### src/rtl/riscv_i32_debug_pkg.sv
// Shared types and constants for the RISC-V pipeline-debug bus.
// The master and every hart's pipeline debug target import this package.
package riscv_i32_debug_pkg;

    localparam logic [3:0] OP_CONTROL    = 4'd0;
    localparam logic [3:0] OP_WRITE_DATA = 4'd1;

    // Bit positions inside cmd_arg for OP_CONTROL
    localparam int unsigned HALT_REQ   = 0;
    localparam int unsigned RESUME_REQ = 1;

    // Bit positions inside rsp_status
    localparam int unsigned STATUS_RESP     = 0;
    localparam int unsigned STATUS_HALTED   = 1;
    localparam int unsigned STATUS_RESUMED  = 2;
    localparam int unsigned STATUS_HIT_BP   = 3;

    // Bit positions inside rsp_error
    localparam int unsigned ERR_TIMEOUT      = 0;
    localparam int unsigned ERR_SEL_MISMATCH = 1;

    localparam logic [5:0] MASK_ALL = 6'h3f;

    typedef struct packed {
        logic        valid;
        logic [5:0]  select;
        logic [5:0]  mask;
        logic [3:0]  op;
        logic [15:0] arg;
        logic [31:0] data;
    } debug_mst_t;

    typedef struct packed {
        logic        valid;
        logic [5:0]  selected;
        logic        halted;
        logic        resumed;
        logic        hit_breakpoint;
        logic        op_was_none;
        logic        resp;
        logic [31:0] data;
        logic        attention;
    } debug_tgt_t;

    function automatic logic [3:0] pack_status(input debug_tgt_t tgt);
        logic [3:0] s;
        s = '0;
        s[STATUS_RESP]    = tgt.resp;
        s[STATUS_HALTED]  = tgt.halted;
        s[STATUS_RESUMED] = tgt.resumed;
        s[STATUS_HIT_BP]  = tgt.hit_breakpoint;
        return s;
    endfunction

endpackage

### src/rtl/riscv_i32_debug_master.sv
// Initiator of the pipeline-debug bus: issues one host command at a time to a hart
// and returns the captured response; scans for hart attention while idle.
module riscv_i32_debug_master
    import riscv_i32_debug_pkg::*;
#(
    parameter int unsigned TIMEOUT = 15
) (
    input  logic        clk,
    input  logic        reset_n,
    input  logic        cmd_valid,
    output logic        cmd_ready,
    input  logic [5:0]  cmd_select,
    input  logic [3:0]  cmd_op,
    input  logic [15:0] cmd_arg,
    input  logic [31:0] cmd_data,
    output logic        rsp_valid,
    input  logic        rsp_ready,
    output logic [31:0] rsp_data,
    output logic [3:0]  rsp_status,
    output logic [1:0]  rsp_error,
    output logic        attention,
    output debug_mst_t  debug_mst,
    input  debug_tgt_t  debug_tgt
);

    typedef enum logic [1:0] {StIdle, StIssue, StWait, StResult} state_e;

    localparam logic [7:0] TimeoutLast = 8'(TIMEOUT - 1);

    state_e      state_q, state_d;
    logic [5:0]  sel_q, sel_d;
    logic [3:0]  op_q, op_d;
    logic [15:0] arg_q, arg_d;
    logic [31:0] data_q, data_d;
    logic [7:0]  cnt_q, cnt_d;
    logic [31:0] rsp_data_q, rsp_data_d;
    logic [3:0]  rsp_status_q, rsp_status_d;
    logic [1:0]  rsp_error_q, rsp_error_d;
    logic        attention_q, attention_d;
    logic        scan_d1_q;
    debug_mst_t  debug_mst_q, debug_mst_d;
    logic        scanning;
    logic        unused_op_was_none;

    assign unused_op_was_none = debug_tgt.op_was_none;

    always_comb begin
        state_d      = state_q;
        sel_d        = sel_q;
        op_d         = op_q;
        arg_d        = arg_q;
        data_d       = data_q;
        cnt_d        = cnt_q;
        rsp_data_d   = rsp_data_q;
        rsp_status_d = rsp_status_q;
        rsp_error_d  = rsp_error_q;

        unique case (state_q)
            StIdle: begin
                if (cmd_valid) begin
                    sel_d   = cmd_select;
                    op_d    = cmd_op;
                    arg_d   = cmd_arg;
                    data_d  = cmd_data;
                    state_d = StIssue;
                end
            end
            StIssue: begin
                cnt_d   = '0;
                state_d = StWait;
            end
            StWait: begin
                if (debug_tgt.valid) begin
                    rsp_data_d   = debug_tgt.data;
                    rsp_status_d = pack_status(debug_tgt);
                    rsp_error_d  = '0;
                    rsp_error_d[ERR_SEL_MISMATCH] = (debug_tgt.selected != sel_q);
                    state_d      = StResult;
                end else if (cnt_q == TimeoutLast) begin
                    rsp_data_d   = '0;
                    rsp_status_d = '0;
                    rsp_error_d  = 2'b01;
                    state_d      = StResult;
                end else begin
                    cnt_d = cnt_q + 8'd1;
                end
            end
            StResult: begin
                if (rsp_ready) begin
                    state_d = StIdle;
                end
            end
            default: state_d = StIdle;
        endcase

        // Bus drive follows the next state so it lines up with the registered FSM.
        // Idle/Result drive all-zero: mask=0 makes every target answer the attention scan.
        debug_mst_d = '0;
        if (state_d == StIssue) begin
            debug_mst_d.valid  = 1'b1;
            debug_mst_d.select = sel_d;
            debug_mst_d.mask   = MASK_ALL;
            debug_mst_d.op     = op_d;
            debug_mst_d.arg    = arg_d;
            debug_mst_d.data   = data_d;
        end else if (state_d == StWait) begin
            debug_mst_d       = debug_mst_q;
            debug_mst_d.valid = 1'b0;
        end
    end

    assign scanning = (state_q == StIdle) || (state_q == StResult);

    // Targets answer one cycle late, so only trust attention after two scan cycles in a row.
    always_comb begin
        attention_d = attention_q;
        if (scan_d1_q && scanning) begin
            attention_d = debug_tgt.attention;
        end
    end

    always_ff @(posedge clk or negedge reset_n) begin
        if (!reset_n) begin
            state_q      <= StIdle;
            sel_q        <= '0;
            op_q         <= '0;
            arg_q        <= '0;
            data_q       <= '0;
            cnt_q        <= '0;
            rsp_data_q   <= '0;
            rsp_status_q <= '0;
            rsp_error_q  <= '0;
            attention_q  <= 1'b0;
            scan_d1_q    <= 1'b0;
            debug_mst_q  <= '0;
        end else begin
            state_q      <= state_d;
            sel_q        <= sel_d;
            op_q         <= op_d;
            arg_q        <= arg_d;
            data_q       <= data_d;
            cnt_q        <= cnt_d;
            rsp_data_q   <= rsp_data_d;
            rsp_status_q <= rsp_status_d;
            rsp_error_q  <= rsp_error_d;
            attention_q  <= attention_d;
            scan_d1_q    <= scanning;
            debug_mst_q  <= debug_mst_d;
        end
    end

    assign cmd_ready  = (state_q == StIdle);
    assign rsp_valid  = (state_q == StResult);
    assign rsp_data   = rsp_data_q;
    assign rsp_status = rsp_status_q;
    assign rsp_error  = rsp_error_q;
    assign attention  = attention_q;
    assign debug_mst  = debug_mst_q;

endmodule

### config.mk
export PLATFORM = asap7
export DESIGN_NAME = riscv_i32_debug_master
export DESIGN_NICKNAME = d
export VERILOG_FILES = /design/src/rtl/riscv_i32_debug_pkg.sv /design/src/rtl/riscv_i32_debug_master.sv
export SDC_FILE = /design/constraint.sdc
export NUM_CORES = 1
export LEC_CHECK = 0
export BUFFER_PORTS_ARGS = -buffer_cell BUFx2_ASAP7_75t_R
export CAP_MARGIN = 25
export CELL_PAD_IN_SITES_DETAIL_PLACEMENT = 2
export CELL_PAD_IN_SITES_GLOBAL_PLACEMENT = 2
export CORE_MARGIN = 1.2
export CORE_UTILIZATION = 29
export CORNER = WC
export DETAILED_ROUTE_END_ITERATION = 7
export GPL_ROUTABILITY_DRIVEN = 1
export GPL_TIMING_DRIVEN = 0
export PLACE_DENSITY = 0.83
export RECOVER_POWER = 25
export SLEW_MARGIN = 20
export SYNTH_ARGS = -nofsm -noshare
export SYNTH_HDL_FRONTEND = slang
export SYNTH_SLANG_ARGS = --single-unit
export TNS_END_PERCENT = 5
### constraint.sdc
# times in ps, capacitances in fF
create_clock -name clk -period 432 [get_ports clk]
set_input_delay 64.8 -clock clk [delete_from_list [all_inputs] [get_ports clk]]
set_output_delay 64.8 -clock clk [all_outputs]
set_load 1 [all_outputs]
==> results of run 1 <==
-- placed cells by master (no fill, tap or decap), types with 5 or more instances in the layout --
master and instances:
BUFx2_ASAP7_75t_R 368, DFFASRHQNx1_ASAP7_75t_R 116, TIEHIx1_ASAP7_75t_R 116, INVx1_ASAP7_75t_R 115, AO32x1_ASAP7_75t_R 97, BUFx3_ASAP7_75t_R 82
BUFx10_ASAP7_75t_R 18, AO21x1_ASAP7_75t_R 11, BUFx6f_ASAP7_75t_R 9, NOR2x1_ASAP7_75t_R 9, AND3x1_ASAP7_75t_R 8, NAND2x1_ASAP7_75t_R 7
INVx5_ASAP7_75t_R 6, OR3x1_ASAP7_75t_R 5
-- state kept, by name, indices dropped and copies added (netlist names) --
| register | flops |
|---|---|
| attention | 1 |
| cnt_q | 8 |
| debug_mst | 60 |
| rsp_data | 32 |
| rsp_error | 2 |
| rsp_status | 4 |
| scan_d1_q | 1 |
| sel_q | 6 |
| state_q | 2 |
-- final cells by class --
cell class                 instances  area (um2)  share of cell area [%]
clock buffer                      19       3.776                   3.198
tie                              116       5.074                   4.297
inverter                         116       5.088                   4.310
multi-input combinational        172       19.13                   16.20
tap                              120       3.499                   2.964
timing repair buffer             331       24.32                   20.60
buffer                           133       12.00                   10.16
clock inverter                    13       1.210                   1.025
sequential                       116       43.97                   37.24
-- per-stage QoR --
stage	hold WS, ps	instances	utilization, %	power [mW]
finish	5.918	1136	44.11	1.191
floorplan	36.55	654	-	0.7224
detailed placement	75.73	987	39.17	0.8816
global route	1.041	1136	44.11	1.242
CTS	0.01570	1113	43.73	1.186
global placement	87.25	985	38.85	0.8722
-- worst max-delay path by stage --
stage	depth (start not counted)	from	to
3_3_place_gp	6	state_q[1]	debug_mst[61]
2_1_floorplan	8	cnt_q[1]	rsp_data[22]
6_report	8	cnt_q[1]	rsp_data[29]
5_1_grt	7	cnt_q[2]	debug_mst[32]
4_1_cts	7	cnt_q[2]	rsp_data[4]
3_5_place_dp	6	state_q[1]	cnt_q[4]
-- cells by family after synthesis --
group	count (synthesis)	share of synthesized area (%)
buffers and inverters	251	21.36
XOR/XNOR	1	0.2003
other	1	0.05463
flip-flops	116	54.93
AND/OR/NAND/NOR	42	4.790
AO/OA/AOI/OAI	128	18.67
-- power breakdown --
part | internal (mW) | switching, mW
clock | 0.156 | 0.117
sequential | 0.325 | 0.0370
combinational | 0.297 | 0.258
total | 0.777 | 0.413
-- what timing repair did --
| item | in CTS | in global routing |
|---|---|---|
| setup buffers | 10 | 1 |
| pin swaps | 13 | 7 |
| hold buffers | 83 | 22 |
| endpoints found under the setup margin | 102 | 92 |
| gates resized for setup | 12 | 1 |
| endpoints found under the hold margin | 111 | 22 |
| gates cloned | 3 | 0 |
-- routing by layer --
| layer | GRT usage (%) | vias to the layer above | wire length, um |
|---|---|---|---|
| M1 | - | 2560 | - |
| M2 | 18.23 | 3985 | 1012 |
| M4 | 5.226 | 84 | 324 |
| M3 | 17.37 | 445 | 1351 |
| M6 | 0 | 0 | 0 |
| M7 | 0 | - | 0 |
| M5 | 1.938 | 0 | 78 |
-- worst max-delay path, stage by stage, from the launching register on --
cell and delay (ps):
DFFASRHQNx1_ASAP7_75t_R 102, OR2x2_ASAP7_75t_R 44, OR5x1_ASAP7_75t_R 77, BUFx6f_ASAP7_75t_R 36
AO21x2_ASAP7_75t_R 45, BUFx12f_ASAP7_75t_R 33, BUFx12f_ASAP7_75t_R 28, AO32x1_ASAP7_75t_R 47
BUFx3_ASAP7_75t_R 29
==> impl_metrics.csv, run 1 <==
group,metric,value,unit
worst_setup_path,timing.setup.critical_path_class,"reg2reg",
worst_setup_path,endpoint_kind,"flip-flop",
cells_and_area,final_area,118.1,um2
floorplanning,floorplan.io_pins,213,
sta,final_ws_setup,-19.94,ps
placed_design,place.gp.congestion,0.5181,
yosys,synthesized_area,80.06,um2
floorplanning,die_x,19.02,um
sta,finalSetupTns,-988.0,ps
yosys,synth-warning-count,1,
global_route,grt_pass1_vias,6781,
flow_run,max_cap_viol_count,0,
sta,maxSlewViolCount,52,
sta,worst_clock_skew,8.506,ps
worst_setup_path,timing.critical_path.from_type,"flip-flop",
yosys,synth.area.top_cells,"DFFASRHQNx1_ASAP7_75t_R 55%, AO32x1_ASAP7_75t_R 14%, BUFx3_ASAP7_75t_R 8.3%",
route,routed_wl,2766,um
clock_tree,cts-root-to-sink-buffers,2,
global_route,grt_overflow_total,0,
sta,finalCriticalPeriod,451.9,ps
pwr,irDropWorstVdd,4121,uV
clock_tree,cts-root-buf,"BUFx4_ASAP7_75t_R",
outcome,status,"complete, but fails checks",
pwr,power_leakage,1313,nW
worst_setup_path,critical_path_peak_fanout,10,
sta,worst-slew-pin-transition,370.8,ps
clock_tree,cts-htree-levels,4,
clock_tree,clk_latency,122,ps
yosys,async_flop_share,100.0,%
placed_design,placed_cell_area,104.8,um2
global_route,grt.total_usage,8.702,%
worst_setup_path,reg2reg_setup_slack,-20,ps
placed_design,buffer_ports.inserted,211,
route,via_per_inst,6.227,
cells_and_area,nNetsFinal,1110,
clock_tree,cts_inserted_buffers,17,
yosys,synth_seq_cells,116,
cells_and_area,fillerInstances,1771,
yosys,synthesis.instances,539,
cells_and_area,diodes,0,
pwr,power_density,10090,nW/um2
clock_tree,cts_tree,"done",
yosys,syn_area_per_cell,0.1485,um2
yosys,postSynth.topFlopCell,"DFFASRHQNx1_ASAP7_75t_R",
yosys,yosys-top-cells-count,"116 x DFFASRHQNx1_ASAP7_75t_R, 116 x INVx1_ASAP7_75t_R, 97 x AO32x1_ASAP7_75t_R, 76 x BUFx3_ASAP7_75t_R, 49 x BUFx2_ASAP7_75t_R",
route,final_antenna_net_count,0,
route,route.vias.total,7074,
worst_hold_path,type_of_the_worst_min_delay_path,"in2reg",
worst_setup_path,worstPathRequired,544,ps
clock_tree,cts_sinks,116,
route,detail_route.first_pass.iterations,2,
clock_tree,clkTransAtPathRegs,22,ps
worst_setup_path,crit_arrival,564,ps
yosys,register_area_share_after_synthesis,54.93,%
global_route,grt_start_max_net_pins,52,
sta,timing_hold_violations_final,0,
sta,final.period_utilization,104.6,%
placed_design,detailedPlace.worstSlack,-51.94,ps
sta,rsz0062_at_grt,"true",
global_route,grt_first_pass_wirelength,3947,um
sta,max_slew_margin,-15.87,%
sta,setup-violations-final,92,
sta,maxClockFrequency,2213,MHz
yosys,synth_cell_types,33,
worst_hold_path,hold_depth,3,
floorplanning,chipHeight,19.02,um
floorplanning,row_count,60,
route,wl_per_cell,2.435,um
cells_and_area,layout-area-overhead-vs-synth,47.48,%
route,detail_route.iter0.violations,112,
placed_design,dp.final_hpwl,1765,um
worst_setup_path,r2r_end,"rsp_data[29]",
yosys,yosys.area.top_type_share,54.93,%
floorplanning,floorplan.die_area,361.6,um2
worst_setup_path,rr_worst_depth,8,
route,drc,0,
worst_hold_path,worstHoldEndpoint,"rsp_data[4]",
worst_hold_path,hp-start,"debug_tgt[5]",
worst_setup_path,crit_reg_reg_startpoint,"cnt_q[1]",
floorplanning,initial_utilization,29.91,%
cells_and_area,drive_gt1_share,50.59,%
yosys,synth_top_area_cell,"DFFASRHQNx1_ASAP7_75t_R",
outcome,violations,"slew limit, setup timing",
floorplanning,floorplan.core_area,267.7,um2
No activity file was read; power rests on OpenSTA's default activity.
==> run 2, diff against run 1 <==
- ABC_CLOCK_PERIOD_IN_PS: default -> 432
- SKIP_LAST_GASP: default -> 1
==> run 2 against run 1 <==
The flow still finishes with violations (slew limit, setup timing); sequential power hardly changed; via count shrank 0.49%; die area stayed put; register-to-register slack about the same; largest cell class unchanged.
==> impl_metrics.csv, run 2 (synthesis gave the netlist of run 1 again) <==
group,metric,value,unit
outcome,status,"complete, but fails checks",
outcome,violations,"slew limit, setup timing",
global_route,grt.total_usage,8.611,%
worst_setup_path,endpoint_kind,"flip-flop",
sta,final_ws_setup,-20.18,ps
pwr,irDropWorstVdd,3806,uV
floorplanning,floorplan.io_pins,213,
cells_and_area,drive_gt1_share,50.74,%
flow_run,max_cap_viol_count,0,
cells_and_area,most-common-layout-cells,"375 x BUFx2_ASAP7_75t_R, 116 x DFFASRHQNx1_ASAP7_75t_R, 116 x TIEHIx1_ASAP7_75t_R",
clock_tree,cts-root-to-sink-buffers,2,
cells_and_area,largest_reg_flops,60,
route,detail_route.first_pass.iterations,4,
route,routed_wl,2748,um
pwr,netSwitchingFraction,34.66,%
pwr,power_density,10090,nW/um2
cells_and_area,layout-area-overhead-vs-synth,47.64,%
sta,max_slew_margin,-13.93,%
sta,hold-worst-slack,6.555,ps
worst_setup_path,timing.critical_path.from_type,"flip-flop",
floorplanning,die_x,19.02,um
placed_design,buffer_ports.inserted,211,
clock_tree,cts_sinks,116,
global_route,grt_overflow_total,0,
pwr,power_leakage,1314,nW
sta,final.period_utilization,104.7,%
route,drc,0,
route,via_per_inst,6.180,
sta,maxClockFrequency,2211,MHz
clock_tree,cts-htree-levels,4,
worst_setup_path,reg2reg_setup_slack,-20,ps
worst_setup_path,critical_path_peak_fanout,10,
sta,maxSlewViolCount,52,
sta,timing_hold_violations_final,0,
cells_and_area,most_common_cell_after_layout_fill_and_taps_aside,"BUFx2_ASAP7_75t_R",
cells_and_area,diodes,0,
placed_design,detailedPlace.worstSlack,-51.94,ps
floorplanning,chipHeight,19.02,um
clock_tree,cts_inserted_buffers,17,
sta,finalCriticalPeriod,452.2,ps
global_route,grt_first_pass_wirelength,3902,um
worst_setup_path,crit_arrival,564,ps
pwr,internal-power,0.7778,mW
sta,rsz0062_at_grt,"true",
placed_design,place.gp.congestion,0.5181,
worst_setup_path,timing.setup.critical_path_class,"reg2reg",
clock_tree,cts-root-buf,"BUFx4_ASAP7_75t_R",
placed_design,dp.final_hpwl,1765,um
route,wl_per_cell,2.413,um
global_route,grt_pass1_vias,6677,
pwr,power.share.sequential,30.3,%
pwr,p_clk_share,22.9,%
pwr,net-switching-power,0.4133,mW
clock_tree,cts_tree,"done",
route,route.vias.total,7039,
route,detail_route.iter0.violations,115,
floorplanning,initial_utilization,29.91,%
sta,worst-slew-pin-transition,364.6,ps
sta,setup-violations-final,91,
clock_tree,clk_latency,123,ps
floorplanning,floorplan.core_area,267.7,um2
route,final_antenna_net_count,0,
worst_setup_path,worstPathRequired,544,ps
worst_hold_path,hold_depth,3,
sta,worst_clock_skew,9.191,ps
worst_hold_path,type_of_the_worst_min_delay_path,"in2reg",
floorplanning,floorplan.die_area,361.6,um2
global_route,grt_start_max_net_pins,52,
clock_tree,clkTransAtPathRegs,22,ps
sta,finalSetupTns,-956.8,ps
worst_setup_path,rr_worst_depth,8,
floorplanning,row_count,60,
cells_and_area,nNetsFinal,1113,
pwr,p_total,1.192,mW
pwr,comb_power_share,46.8,%
run 2: changes by cell type in the layout (fill, tap and decap cells not counted):
cell | previous run | this run
BUFx6f_ASAP7_75t_R | 9 | 8
BUFx4f_ASAP7_75t_R | 1 | 2
BUFx2_ASAP7_75t_R | 368 | 375
BUFx3_ASAP7_75t_R | 82 | 78
run 2: power by group through the flow:
stage	Sequential [mW]	Combinational [mW]	Clock, mW
floorplan	0.362	0.361	0
global placement	0.367	0.505	0
detailed placement	0.368	0.513	0
CTS	0.360	0.546	0.277
global route	0.366	0.589	0.287
finish	0.361	0.558	0.273
run 2: area by class of cell:
cell class	instances	area, um2
multi-input combinational	172	19.13
sequential	116	43.97
fill	1765	149.5
tie	116	5.074
tap	120	3.499
timing repair buffer	334	24.52
inverter	116	5.088
buffer	133	11.93
clock inverter	13	1.210
clock buffer	19	3.776
run 2: path summary, 6_finish.rpt:
path | start | to
min in group asynchronous | reset_n | rsp_data[24]
worst min-delay path | debug_tgt[5] | rsp_data[4]
worst max-delay path | cnt_q[2] | rsp_data[16]
worst max register to register | cnt_q[2] | rsp_data[16]
max in group asynchronous | reset_n | debug_mst[18]
worst min register to register | cnt_q[6] | cnt_q[6]
run 2: timing repair:
action	4_1_cts	5_1_grt
endpoints found under the setup margin	102	93
setup buffers	10	4
pin swaps	5	0
hold buffers	81	24
cloned	3	0
endpoints found under the hold margin	109	25
resized for setup	6	3
run 2: critical path: stages, from the launching register on:
cell and delay [ps]:
DFFASRHQNx1_ASAP7_75t_R 99, OR2x2_ASAP7_75t_R 44, OR5x1_ASAP7_75t_R 77, BUFx6f_ASAP7_75t_R 36
AO21x2_ASAP7_75t_R 45, BUFx12f_ASAP7_75t_R 33, BUFx12f_ASAP7_75t_R 28, AO32x1_ASAP7_75t_R 48
BUFx3_ASAP7_75t_R 29
run 2: metrics by stage:
stage | cell area [um2] | instances | util [%]
CTS | 116.8 | 1111 | 43.62
global route | 118.2 | 1139 | 44.16
global placement | 104.0 | 985 | 38.85
floorplan | 85.10 | 654 | -
finish | 118.2 | 1139 | 44.16
detailed placement | 104.8 | 987 | 39.17
run 2: routing by layer:
| layer | global-route usage (%) | wire [um] |
|---|---|---|
| M7 | 0 | 0 |
| M3 | 16.95 | 1331 |
| M6 | 0 | 0 |
| M2 | 18.31 | 1013 |
| M4 | 5.226 | 328 |
| M5 | 1.882 | 75 |
==> run 3, diff against run 2 <==
- ABC_CLOCK_PERIOD_IN_PS: 432 -> 530
- CORE_UTILIZATION: 29 -> 35
- PLACE_DENSITY: 0.83 -> 0.93
- clock period: 432 -> 530 ps (I/O delays scaled with it)
==> run 3 against run 2 <==
Worst setup slack improved by 41 ps; combinational power down 25%; highest routed layer unchanged; the run ends with slew limit unresolved; flip-flop and latch count stayed put; largest power group unchanged; count of clock-buffer cells in the layout grew 7; worst hold slack gained 2.0 ps.
==> impl_metrics.csv, run 3 (synthesis gave the netlist of run 1 again) <==
group,metric,value,unit
worst_setup_path,endpoint_kind,"output pin",
cells_and_area,utilization_of_the_core_after_routing,49.27,%
floorplanning,floorplan.io_pins,213,
clock_tree,clkTransAtPathRegs,21,ps
floorplanning,floorplan.die_area,307.1,um2
worst_setup_path,worstPathRequired,451,ps
cells_and_area,multi_input_area,18.94,um2
sta,max_slew_margin,-11.09,%
route,route.vias.total,6501,
clock_tree,clk_latency,121,ps
cells_and_area,most_common_cell_after_layout_fill_and_taps_aside,"BUFx2_ASAP7_75t_R",
worst_setup_path,timing.critical_path.to,"cmd_ready",
clock_tree,cts_sinks,116,
clock_tree,cts-root-buf,"BUFx4_ASAP7_75t_R",
worst_setup_path,reg2reg_setup_slack,33,ps
sta,rsz0062_at_grt,"false",
global_route,grt_first_pass_wirelength,3682,um
placed_design,place.gp.congestion,0.5218,
floorplanning,initial_utilization,35.78,%
placed_design,buffer_ports.inserted,211,
clock_tree,cts-htree-levels,4,
worst_setup_path,worst_path_dominant_cell_family,"buffers and inverters",
sta,setup-violations-final,0,
pwr,power_leakage,1211,nW
placed_design,dp.final_hpwl,1873,um
cells_and_area,finalNonFillerCells,1020,
worst_setup_path,critical_path_peak_fanout,10,
outcome,violations,"slew limit",
sta,hold-worst-slack,8.577,ps
route,routed_wl,2452,um
pwr,irDropWorstVdd,2479,uV
sta,final_ws_setup,21.29,ps
route,drc,0,
worst_setup_path,crit_arrival,429,ps
cells_and_area,layout-area-overhead-vs-synth,37.70,%
sta,finalCriticalPeriod,508.7,ps
sta,timing_hold_violations_final,0,
worst_setup_path,r2r_end,"debug_mst[62]",
sta,maxClockFrequency,1966,MHz
clock_tree,cts_tree,"done",
cells_and_area,drive_gt1_share,44.84,%
floorplanning,row_count,55,
route,detail_route.first_pass.iterations,4,
cells_and_area,most-common-layout-cells,"272 x BUFx2_ASAP7_75t_R, 116 x DFFASRHQNx1_ASAP7_75t_R, 116 x TIEHIx1_ASAP7_75t_R",
worst_setup_path,cp.depth,4,
cells_and_area,final_area,110.2,um2
cells_and_area,diodes,0,
clock_tree,cts_inserted_buffers,17,
placed_design,detailedPlace.worstSlack,19.26,ps
sta,finalSetupTns,0,ps
route,detail_route.iter0.violations,150,
worst_setup_path,critPathBufInv,3,
global_route,grt_pass1_vias,6632,
worst_setup_path,most_numerous_cell_on_the_critical_path,"BUFx2_ASAP7_75t_R",
sta,maxSlewViolCount,50,
floorplanning,die_x,17.52,um
worst_setup_path,timing.critical_path.from_type,"flip-flop",
cells_and_area,largest_reg_flops,60,
placed_design,dpl.cell_count,977,
cells_and_area,final-seq-area,43.97,um2
route,wl_per_cell,2.404,um
worst_setup_path,max_stage_delay,96,ps
global_route,grt.total_usage,9.670,%
outcome,status,"complete, but fails checks",
pwr,power_density,8650,nW/um2
pwr,p_total,0.9536,mW
worst_setup_path,setup.worst_path.start,"state_q[0]",
floorplanning,floorplan.core_area,223.7,um2
cells_and_area,nNetsFinal,1005,
global_route,grt_overflow_total,0,
worst_setup_path,cp_slowest_cell,"DFFASRHQNx1_ASAP7_75t_R",
clock_tree,cts-root-to-sink-buffers,2,
worst_setup_path,cp_cell_sequence,"BUFx3 > AND2x2 > BUFx2 > BUFx2",
cells_and_area,fillerInstances,1490,
route,via_per_inst,6.374,
route,final_antenna_net_count,0,
flow_run,max_cap_viol_count,0,
worst_setup_path,timing.setup.critical_path_class,"reg2out",
worst_hold_path,type_of_the_worst_min_delay_path,"in2reg",
floorplanning,chipHeight,17.52,um
sta,worst_clock_skew,7.348,ps
sta,final.period_utilization,95.98,%
worst_setup_path,crit_reg_reg_startpoint,"state_q[1]",
worst_setup_path,rr_worst_depth,6,
placed_design,placed_cell_area,104.5,um2
global_route,grt_start_max_net_pins,50,
sta,worst-slew-pin-transition,355.5,ps
-- run 3: area by class of cell --
type | count | share of cell area (%)
Buffer | 135 | 10.92
Clock buffer | 26 | 4.470
Clock inverter | 5 | 0.3835
Inverter | 116 | 4.616
Multi-Input combinational cell | 171 | 17.18
Sequential cell | 116 | 39.89
Tap cell | 110 | 2.910
Tie cell | 116 | 4.603
Timing Repair Buffer | 225 | 15.02
-- run 3: worst min-delay path by stage --
stage,from,end,slack [ps],depth (start not counted)
global route,debug_tgt[0],attention,3,3
global placement,cnt_q[6],cnt_q[6],98,1
detailed placement,reset_n,rsp_data[26],92,1
CTS,reset_n,rsp_data[29],5,3
finish,debug_tgt[0],attention,9,3
floorplan,reset_n,attention,51,0
-- run 3: routing by layer --
| layer | track usage, % | wire, um |
|---|---|---|
| M2 | 18.94 | 823 |
| M3 | 19.50 | 1172 |
| M4 | 6.651 | 373 |
| M5 | 2.439 | 83 |
| M6 | 0 | 0 |
| M7 | 0 | 0 |
-- run 3: report_power, final --
part           internal, mW  total, mW  leakage [nW]  switching (mW)
registers             0.265      0.298           242          0.0326
logic                 0.224      0.419           863           0.194
clock network         0.152      0.237           106          0.0847
total                 0.641      0.954          1210           0.311
-- run 3: timing repair --
item | in CTS | in global routing
setup endpoints to repair | 0 | 49
hold endpoints to repair | 39 | 6
setup buffers | 0 | 0
hold buffers | 9 | 1
gates resized for setup | 0 | 2
-- run 3: worst min-delay path, delay by kind of cell --
| family | cells | cell delay (ps) |
|---|---|---|
| compound gates | 1 | 26 |
| buf+inv | 1 | 24 |
| simple gates | 1 | 23 |
